`src/rtl/pec_pkg.sv`:
```
// Shared constants for the parameterised event counter: parameter defaults,
// legal parameter ranges, direction encoding and a sizing helper.
package pec_pkg;

    localparam int WIDTH_DEF    = 16;
    localparam int WIDTH_MIN    = 2;
    localparam int WIDTH_MAX    = 32;

    localparam int NCH_DEF      = 4;
    localparam int NCH_MIN      = 1;
    localparam int NCH_MAX      = 8;

    localparam int TICK_DIV_DEF = 4;
    localparam int TICK_DIV_MIN = 1;
    localparam int TICK_DIV_MAX = 1024;

    // Encoding of each dir_up bit
    localparam logic DIR_UP   = 1'b1;
    localparam logic DIR_DOWN = 1'b0;

    // Bits needed for a counter that runs 0 .. div-1 (at least one bit)
    function automatic int tick_cnt_width(input int div);
        return (div > 1) ? $clog2(div) : 1;
    endfunction

endpackage

```
`src/rtl/tick_divider.sv`:
```
// Count-enable generator: tick is high for one cycle out of every TICK_DIV.
// The phase counter restarts on rst so the first tick lands TICK_DIV cycles
// after reset is released.
module tick_divider
    import pec_pkg::*;
#(
    parameter int TICK_DIV = TICK_DIV_DEF
) (
    input  logic clk,
    input  logic rst,
    output logic tick
);

    localparam int            CW   = tick_cnt_width(TICK_DIV);
    localparam logic [CW-1:0] LAST = CW'(TICK_DIV - 1);
    localparam logic [CW-1:0] ONE  = CW'(1);

    logic [CW-1:0] cnt_q;

    // The tick is the last phase of the period; with TICK_DIV=1 the counter
    // sits at zero and every cycle is a tick.
    assign tick = (cnt_q == LAST);

    // Phase counter: 0 .. TICK_DIV-1, restarted by reset
    always_ff @(posedge clk) begin
        if (rst) begin
            cnt_q <= '0;
        end else if (tick) begin
            cnt_q <= '0;
        end else begin
            cnt_q <= cnt_q + ONE;
        end
    end

endmodule

```
`src/rtl/param_event_counter.sv`:
```
// Multi-channel up/down event counter. Each channel steps on a shared tick
// when its event level is high, wraps or saturates at the unsigned limits,
// pulses tc_pulse when a limit is reached or crossed and keeps a sticky
// limit_flag. A masked load overrides a coincident step.
module param_event_counter
    import pec_pkg::*;
#(
    parameter int WIDTH    = WIDTH_DEF,
    parameter int NCH      = NCH_DEF,
    parameter int TICK_DIV = TICK_DIV_DEF
) (
    input  logic                 clk,
    input  logic                 rst,
    input  logic [NCH-1:0]       evt_in,
    input  logic [NCH-1:0]       dir_up,
    input  logic                 sat_mode,
    input  logic                 load,
    input  logic [NCH-1:0]       load_mask,
    input  logic [WIDTH-1:0]     load_val,
    input  logic                 clr_flags,
    output logic [NCH*WIDTH-1:0] count_out,
    output logic [NCH-1:0]       tc_pulse,
    output logic [NCH-1:0]       limit_flag
);

    if (WIDTH < WIDTH_MIN || WIDTH > WIDTH_MAX ||
        NCH < NCH_MIN || NCH > NCH_MAX ||
        TICK_DIV < TICK_DIV_MIN || TICK_DIV > TICK_DIV_MAX) begin : g_param_check
        $error("param_event_counter: parameter out of range");
    end

    localparam logic [WIDTH-1:0] ALL_ONES = '1;
    localparam logic [WIDTH-1:0] ONE      = WIDTH'(1);

    logic tick;

    tick_divider #(
        .TICK_DIV (TICK_DIV)
    ) u_tick (
        .clk  (clk),
        .rst  (rst),
        .tick (tick)
    );

    for (genvar k = 0; k < NCH; k++) begin : g_ch
        logic [WIDTH-1:0] cnt_q;
        logic [WIDTH-1:0] cnt_next;
        logic             tc_q;
        logic             tc_next;
        logic             flag_q;
        logic             step;

        assign step = tick & evt_in[k];

        // Next count and limit pulse: load wins, then a qualified step that
        // wraps or clamps at the limits depending on sat_mode.
        always_comb begin
            cnt_next = cnt_q;
            tc_next  = 1'b0;
            if (load && load_mask[k]) begin
                cnt_next = load_val;
            end else if (step) begin
                if (dir_up[k] == DIR_UP) begin
                    if (cnt_q == ALL_ONES) begin
                        tc_next = 1'b1;
                        if (!sat_mode) cnt_next = '0;
                    end else begin
                        cnt_next = cnt_q + ONE;
                        tc_next  = sat_mode && (cnt_q == ALL_ONES - ONE);
                    end
                end else begin
                    if (cnt_q == '0) begin
                        tc_next = 1'b1;
                        if (!sat_mode) cnt_next = ALL_ONES;
                    end else begin
                        cnt_next = cnt_q - ONE;
                        tc_next  = sat_mode && (cnt_q == ONE);
                    end
                end
            end
        end

        // Channel state; a new limit event beats a coincident flag clear
        always_ff @(posedge clk) begin
            if (rst) begin
                cnt_q  <= '0;
                tc_q   <= 1'b0;
                flag_q <= 1'b0;
            end else begin
                cnt_q  <= cnt_next;
                tc_q   <= tc_next;
                flag_q <= tc_next | (flag_q & ~clr_flags);
            end
        end

        assign count_out[k*WIDTH +: WIDTH] = cnt_q;
        assign tc_pulse[k]                 = tc_q;
        assign limit_flag[k]               = flag_q;
    end

endmodule

```
`config.mk`:
```
export PLATFORM = ihp-sg13g2
export DESIGN_NAME = param_event_counter
export DESIGN_NICKNAME = d
export VERILOG_FILES = /design/src/rtl/pec_pkg.sv /design/src/rtl/tick_divider.sv /design/src/rtl/param_event_counter.sv
export SDC_FILE = /design/constraint.sdc
export NUM_CORES = 1
export LEC_CHECK = 0
export BUFFER_PORTS_ARGS = -buffer_cell sg13g2_buf_4
export CAP_MARGIN = 40
export CORE_MARGIN = 20
export CORE_UTILIZATION = 50
export DETAILED_ROUTE_END_ITERATION = 6
export PLACE_DENSITY = 0.81
export SLEW_MARGIN = 20
export SYNTH_ARGS = -nofsm -noshare
export SYNTH_HDL_FRONTEND = slang
export SYNTH_SLANG_ARGS = --single-unit
```
`constraint.sdc`:
```
create_clock -name clk -period 3.9 [get_ports clk]
set_input_delay 0.78 -clock clk [delete_from_list [all_inputs] [get_ports clk]]
set_output_delay 0.78 -clock clk [all_outputs]
set_load 0.03 [all_outputs]
```
**Yosys cells after proc, flatten, opt, wreduce, memory -nomap -nowiden**

Cells that the tools add are included.

- Add/subtract/negate cells: 9
- Equal/unequal tests: 21
- Multiplexer cells: 42
- Bitwise gates (word level): 13
- Reduce and logical (&&, ||, !) cells: 25

Operators by type and width:

| kind | number |
|---|---|
| $mux 16 | 22 |
| $eq 16x16->1 const B | 8 |
| $add 16x1->16 const B | 4 |
| $eq 16x1->1 const B | 4 |
| $logic_not 16->1 | 4 |
| $sub 16x1->16 const B | 4 |
| $ne 4x4->1 const B | 8 |
| $mux 1 | 20 |
| $logic_and 1x1->1 | 12 |
| $reduce_and 3->1 | 4 |
| $and 1x1->1 | 8 |
| $reduce_bool 2->1 | 4 |
| $or 1x1->1 | 4 |
| $add 2x1->2 const B | 1 |
| $eq 2x2->1 const B | 1 |
| $reduce_or 2->1 | 1 |
| $not 1->1 | 1 |

- Flip-flop bits (word level): 74
- Input port bits: 33
- Output and inout bits: 72
- Logic and storage cells: 123

**Depth between registers and ports, before layout**

Gate-level depths: netlist (run 1).

- Depth after elaboration: 7
- Gate-level depth with buffers: 10
- Mapped depth without buffers: 6

**Hierarchy**

From an unflattened synthesis (run 1), not the netlist that was laid out.

- Cell total of the unflattened synthesis: 716
- Area total of the unflattened synthesis: 10113.0 um2

Modules (own cells, without submodules):

| module | instances | cells an instance | area an instance (um2) | seq. area each (um2) |
|---|---|---|---|---|
| param_event_counter | 1 | 709 | 9969.7 | 3527.2 |
| tick_divider | 1 | 7 | 143.3 | 98.0 |

**Worst setup path after synthesis (run 1)**

OpenSTA, ideal clock, no wires.

- Path type: input port to flip-flop
- Start point: in dir_up[3]
- End point: reg g_ch[3].cnt_q[13]
- Setup time: 0.128 ns
- Data arrival time: 1.792 ns
- Data required time: 3.772 ns
- Setup slack: 1.980 ns
- Stages on the path: 10
- Buffers on the path: 4
- Cell sequence: buf_8 > nor3_2 > and4_1 > buf_8 > a221oi_1 > buf_4 > buf_8 > o21ai_1 > xor2_1 > a21oi_1

- Word-level cells in the longest chain between the ends: 3
- Elaborated cells between the ends (all ways): 6
- Those cells by class: 2 x eq/ne; 3 x mux; 1 x reduce/logical

Ends and longest elaborated chain:

| item | line | text |
|---|---|---|
| start: declaration | param_event_counter.sv:15 | `input logic [NCH-1:0] dir_up,` |
| $mux 16 | param_event_counter.sv:63 | `if (dir_up[k] == DIR_UP) begin` |
| $mux 16 | param_event_counter.sv:62 | `end else if (step) begin` |
| $mux 16 | param_event_counter.sv:60 | `if (load && load_mask[k]) begin` |
| end signal: assignment | param_event_counter.sv:90 | `cnt_q <= cnt_next;` |
| end: declaration | param_event_counter.sv:46 | `logic [WIDTH-1:0] cnt_q;` |

Several ways; a longest one is shown, not always the timed one. The select of a mux whose other input is x is not followed.
A chain may end at the register's enable or synchronous reset.

**Worst setup path in the final report (run 1)**

- Start point: in dir_up[1]
- End point: reg g_ch[1].cnt_q[9]

- Word-level cells in the longest chain between the ends: 3
- Elaborated cells between the ends (all ways): 6
- Those cells by class: 2 x eq/ne; 3 x mux; 1 x reduce/logical

Ends and longest elaborated chain:

| item | line |
|---|---|
| $mux 16 | param_event_counter.sv:63 |
| $mux 16 | param_event_counter.sv:62 |
| $mux 16 | param_event_counter.sv:60 |
| end signal: assignment | param_event_counter.sv:90 |
| end: declaration | param_event_counter.sv:46 |

Several ways; a longest one is shown, not always the timed one. The select of a mux whose other input is x is not followed.

==> summary.md, run 1 <==
| Metric | Value |
|---|---|
| Outcome | complete, but fails checks |
| Failing checks | max-fanout violations |
| Kind of critical path | in -> reg |
| Post-CTS Hold Fix Bufs | 0 |
| Power Total | 2.33 mW |
| Num Clock Sinks | 74 |
| FF-to-FF path depth | 8 |
| Top FF cell, synth | dfrbpq_1 |
| WP data required | 4.07 ns |
| Area Growth Syn to Fin | 21.1% |
| PD cells | about 190 mW/mm2 |
| CTS tree | built |
| R2R Path End | g_ch[1].cnt_q[13] |
| Sequential cell area | between 0.003 and 0.004 mm2 |
| FMAX | 518 MHz |
| Synth Instances | slightly below 700 |
| HP Class | reg -> reg |
| Final setup viols | 0 |
| Gr busiest metal | Metal2 |
| Largest net degree at the start of global routing | 17 |
| Synth area leader | dfrbpq_1 |
| Period minus WS final | 1.93 ns |
| Row cnt | 36 |
| Antenna-violating nets left | 0 |
| Clock latency on the worst-skew pair | 0.30 ns |
| Die height | 182 um |
| RSZ-0062 raised after global routing | no |
| FF-to-FF Start | g_ch[1].cnt_q[8] |
| Avg Synthesized Cell Area | around 15 um2 |
| Core box area | 0.0192 mm2 |
| #FFs+latches synth | 74 |
| Vias in the first global route | 5075 |
| Max Cap Viol | 0 |
| Dpl ws | 1.71 ns |
| DRC Markers | 0 |
| Htree depth | 4 |
| Max-fanout violation count | 1 |
| Leak | 523 nW |
| Grt Metal4 use | 0.324% |
| Share of cells above drive strength 1 | 16.0% |
| TNS Setup | 0 ns |
| Setup ws final | 1.97 ns |
| Initial core utilization | a little over half |
| Number of well taps | 0 |
| Yosys cell types | 33 |
| Critical path startpoint category | input pin |
| Final period util | between 40% and 50% |
| Vias per cell | 6.31 |
| Post-CTS Setup Bufs | 0 |
| Slew Viols, Final | 0 |
| Critical path endpoint | g_ch[1].cnt_q[9] |
| Fill cells | just under 1000 |
| Footprint of the multi-input gates | ~0.0053 mm2 |
| Clock skew | around 0.0071 ns |
| Longest Clk Path Bufs | 2 |
| Number of DRC markers in iteration 0 | 325 |
| Maximum vdd drop | 0.00381 V |
| Die width | 182 um |
| Post-detail-place hpwl | 17900 um |
| Max-slew headroom | 83.3% |
| Total GRT Usage | under 10% |
| Root buf cell | buf_8 |
| Slew @ Worst Pin | 0.418 ns |
| Fin nets | 866 |
| Crit end category | register |
| Grt ovf | 0 |
| Number of iterations in the first detailed-routing pass | 5 |
| CP arrival | between 2 and 2.5 ns |
| Register area share after synthesis | 36.1% |
| Maximum fanout along the worst path | 8 |
| Die ar. | roughly 0.033 mm2 |
| Final hold violation count | 0 |
| GR Util Metal2 | 23.7% |
| Post-synth top area share | 36.1% |
| Via count | 5281 |
| Synth area leaders | dfrbpq_1 36%, o21ai_1 9.0%, xor2_1 6.7% |
| Worst R2R Setup Slack | 2.07 ns |
| GR Util Metal3 | between 10% and 20% |
| Clock slew at reported path FFs | 0.03 ns |
| GPL Wtd Cong | 0.531 |
| WL/cell | roughly 27 um |
| Diode count | 0 |
| Post-CTS sizing | 0 |
| Post-synthesis instance area | 0.0100 mm2 |
| Origin of the worst setup path | dir_up[1] |
| Initial antenna violation count | 0 |
| First-pass GRT wire length | about 35000 um |
| IO Pins | 105 |
| IO Port Bufs | 104 |
| Post-Route WL | between 20000 and 25000 um |
| Num CTS Buffers | 17 |
| Synth Warn # | 1 |
cells by family (layout without fill, tap and decap cells):
group	after synthesis	in the layout	share of synthesized area, %
compound gates	189	189	17.7
mux	10	10	1.81
xor+xnor	69	69	9.98
flops	74	74	36.1
other cells	1	74	0.0723
buf+inv	94	181	10.8
simple gates	240	240	23.5
layer usage:
| layer | part of all wire [%] | wire, um | vias to the layer above |
|---|---|---|---|
| Metal5 | 0 | 0 | - |
| Metal1 | - | - | 2672 |
| Metal2 | 51 | 11700 | 2414 |
| Metal4 | 5.0 | 1140 | 0 |
| Metal3 | 44 | 10000 | 195 |
how the worst min path moves through the flow:
stage                         from        endpoint  cells after the start
floorplan           g_ch[3].flag_q  g_ch[3].flag_q                      1
global placement    g_ch[0].flag_q  g_ch[0].flag_q                      1
detailed placement  g_ch[1].flag_q  g_ch[1].flag_q                      1
CTS                 g_ch[1].flag_q  g_ch[1].flag_q                      1
global route        g_ch[1].flag_q  g_ch[1].flag_q                      1
finish              g_ch[2].flag_q  g_ch[2].flag_q                      1
synthesized netlist by cell type, types with 2 or more instances:
cell	count
or2_1	4
a22oi_1	13
buf_1	39
and2_1	15
nand4_1	17
o21ai_1	99
nor3_1	25
and3_1	13
buf_8	15
and4_1	15
nor2b_1	14
or3_1	2
nor4_2	6
a21o_1	5
a21oi_1	68
nand2b_1	5
a221oi_1	4
mux2_1	10
nand2_1	46
xnor2_1	23
nor3_2	5
dlygate4sd2_1	3
inv_1	8
nor2_1	27
buf_2	10
nor4_1	14
nand3_1	31
xor2_1	46
dfrbpq_1	74
buf_4	18
through the flow:
| step | util, % | instance area [um2] | std cells | hold slack, ns |
|---|---|---|---|---|
| after floorplan | - | 10600 | 750 | 0.289 |
| after global placement | 59.2 | 11400 | 814 | 0.302 |
| after detailed placement | 59.2 | 11400 | 814 | 0.305 |
| after CTS | 63.3 | 12100 | 837 | 0.314 |
| after global routing | 63.3 | 12100 | 837 | 0.329 |
| final | 63.3 | 12100 | 837 | 0.314 |
sequential cells by signal, indices dropped and copies added, names as in the netlist:
register and cells:
g_ch.cnt_q 64, g_ch.flag_q 4, g_ch.tc_q 4, u_tick.cnt_q 2
cell type report:
cell class	instances	share of cell area (%)
Multi-Input combinational cell	508	43.8
Clock buffer	17	6.17
Inverter	9	0.418
Clock inverter	6	0.269
Tie cell	74	4.42
Sequential cell	74	29.8
Timing Repair Buffer	149	15.1
worst max-delay path: stages:
cell and delay, ns:
buf_4 0.07, and4_1 0.12, and3_1 0.10, a221oi_1 0.35, buf_1 0.19, buf_1 0.17, nor2b_1 0.15, xnor2_1 0.10
a21oi_1 0.07
report_power, final:
part           total, mW  switching [mW]  internal (mW)
Clock              0.888           0.270          0.618
Sequential          1.13          0.0517           1.08
Combinational      0.304           0.177          0.127
Total               2.33           0.498           1.83
layout by cell type (no fill, tap or decap), types with 4 or more instances in the layout:
| master | count |
|---|---|
| nand2_1 | 46 |
| a221oi_1 | 4 |
| nor2_1 | 27 |
| o21ai_1 | 99 |
| and3_1 | 13 |
| nor3_1 | 25 |
| tiehi | 74 |
| mux2_1 | 10 |
| a21oi_1 | 68 |
| dfrbpq_1 | 74 |
| nor2b_1 | 14 |
| or2_1 | 4 |
| buf_4 | 104 |
| nand4_1 | 17 |
| buf_1 | 45 |
| and2_1 | 15 |
| inv_1 | 14 |
| nor4_2 | 6 |
| nand2b_1 | 5 |
| and4_1 | 15 |
| xnor2_1 | 23 |
| buf_16 | 16 |
| nor4_1 | 14 |
| a21o_1 | 5 |
| a22oi_1 | 13 |
| nand3_1 | 31 |
| nor3_2 | 5 |
| xor2_1 | 46 |
Note: power is estimated with default switching activity, not from simulation.
==> run 2, diff against run 1 <==
- PLACE_DENSITY: 0.81 -> 0.83
- clock period: 3.9 -> 1.72 ns (I/O delays scaled with it)
==> run 2 against run 1 <==
  * The run still ends with max-fanout violations unresolved
  * Clock power grew 130%
  * Core utilization is 0.61 points higher
  * Largest power group unchanged
  * Final cell count grew 1.6%
  * Sequential power is 130% higher
  * Clock skew increased by 0.0032 ns
  * Via count rose by 3.7%
==> summary.md, run 2 (same netlist as run 1, synthesis figures left out) <==
| Metric | Value |
|---|---|
| Outcome | complete, but fails checks |
| Failing checks | max-fanout violations |
| Clock skew | about 0.010 ns |
| Htree depth | 4 |
| Clock slew at reported path FFs | 0.03 ns |
| Die ar. | 0.0330 mm2 |
| Total GRT Usage | 9.63% |
| Setup ws final | 0.178 ns |
| Vias per cell | 6.45 |
| Slew Viols, Final | 0 |
| Min Hold Slack | 0.207 ns |
| IO Pins | 105 |
| Number of well taps | 0 |
| DRC Markers | 0 |
| Fin util | 63.9% |
| First-pass GRT wire length | 36300 um |
| CP arrival | 1.70 ns |
| Biggest register | g_ch.cnt_q |
| Root buf cell | buf_8 |
| Kind of critical path | reg -> reg |
| Final setup viols | 0 |
| Most common cell after layout, fill and taps aside | buf_4 |
| Area Growth Syn to Fin | 22.3% |
| Post-detail-place hpwl | 18600 um |
| Final hold violation count | 0 |
| Die width | roughly 180 um |
| Longest Clk Path Bufs | 2 |
| WL/cell | 28.1 um |
| Maximum vdd drop | approximately 0.0085 V |
| IO Port Bufs | 104 |
| Dpl ws | 0.119 ns |
| Number of iterations in the first detailed-routing pass | 4 |
| Largest net degree at the start of global routing | 17 |
| Post-Place Cells | ~830 |
| Core box area | 0.0192 mm2 |
| Metal3 WL | 10300 um |
| Max-slew headroom | 86.1% |
| Diode count | 0 |
| Leak | 514 nW |
| GPL Wtd Cong | 0.538 |
| Crit end category | register |
| Max FFs per register | 64 |
| WL Metal4 | 1300 um |
| Row cnt | 36 |
| Post-Route WL | roughly 24000 um |
| Post-CTS Hold Fix Bufs | 0 |
| Num CTS Buffers | 17 |
| Regs by FF count | g_ch.cnt_q: 64 flops, g_ch.flag_q: 4 flops, g_ch.tc_q: 4 flops |
| Fin nets | roughly 880 |
| Critical path startpoint category | register |
| Via count | approximately 5500 |
| Final period util | about nine tenths |
| HP Class | in -> reg |
| Share of cells above drive strength 1 | 16.4% |
| Max-fanout violation count | 1 |
| PD cells | 430 mW/mm2 |
| Initial core utilization | 52.2% |
| Max Cap Viol | 0 |
| CTS tree | built |
| FMAX | 649 MHz |
| Num Clock Sinks | 74 |
| TNS Setup | 0 ns |
| Fill cells | 994 |
| Vias in the first global route | approximately 5100 |
| Wire length on Metal2 | between 10000 and 15000 um |
| Number of DRC markers in iteration 0 | 397 |
| RSZ-0062 raised after global routing | no |
| WP data required | 1.88 ns |
| Layout Cells excl Fill | 850 |
| Maximum fanout along the worst path | 8 |
| Antenna-violating nets left | 0 |
| Clock latency on the worst-skew pair | 0.29 ns |
| Most frequent cells in the layout | 105 x buf_4, 99 x o21ai_1, 74 x dfrbpq_1, 74 x tiehi, 68 x a21oi_1 |
| Grt ovf | 0 |
| Initial antenna violation count | 0 |
| Period minus WS final | ~1.5 ns |
| Slew @ Worst Pin | 0.349 ns |
| Die height | 182 um |
[run 2: changes by cell type in the layout (fill, tap and decap cells not counted), sizes merged]
| cell | delta |
|---|---|
| buf | +13 |
[run 2: critical path: stages, from the launching register on]
cell      delay [ns]
dfrbpq_1        0.28
nand4_1         0.20
nor4_2          0.27
a221oi_1        0.24
buf_4           0.15
nor2b_1         0.08
xnor2_1         0.09
a21oi_1         0.10
[run 2: worst paths after layout]
path                                     endpoint  slack, ns              start  depth (start not counted)
worst max-delay path             g_ch[3].cnt_q[4]       0.18  g_ch[3].cnt_q[12]                          7
worst min-delay path            g_ch[3].cnt_q[15]       0.21                rst                          2
worst max register to register   g_ch[3].cnt_q[4]       0.18  g_ch[3].cnt_q[12]                          7
worst min register to register     g_ch[2].flag_q       0.31     g_ch[2].flag_q                          1
[run 2: layout make-up]
type                       instances  area (um2)  share of cell area, %
clock buffer                      17         749                   6.11
tie                               74         537                   4.38
sequential                        74        3630                   29.6
timing repair buffer             162        1940                   15.8
clock inverter                     6        32.7                  0.266
multi-input combinational        508        5330                   43.4
inverter                           9        50.8                  0.414
[run 2: stage by stage]
stage	power, mW	cell area [um2]
after detailed placement	3.28	11500
after floorplan	3.05	10600
after global placement	3.26	11500
final	5.28	12300
after global routing	5.43	12300
after CTS	5.29	12200
[run 2: what timing repair did]
item                       in CTS  in global routing
resized for setup               0                  1
setup endpoints to repair       0                 13
setup buffers                   0                  2
[run 2: power by group]
| part | internal (mW) | total [mW] | switching (mW) |
|---|---|---|---|
| logic | 0.294 | 0.707 | 0.412 |
| clock network | 1.40 | 2.00 | 0.594 |
| registers | 2.45 | 2.58 | 0.122 |
[run 2: layer usage]
metal | up-vias | track usage, % | part of all wire, %
Metal4 | 4 | 0.378 | 5.4
Metal1 | 2699 | - | -
Metal3 | 245 | 14.2 | 43
Metal2 | 2531 | 25.3 | 52
Metal5 | - | 0 | 0.033
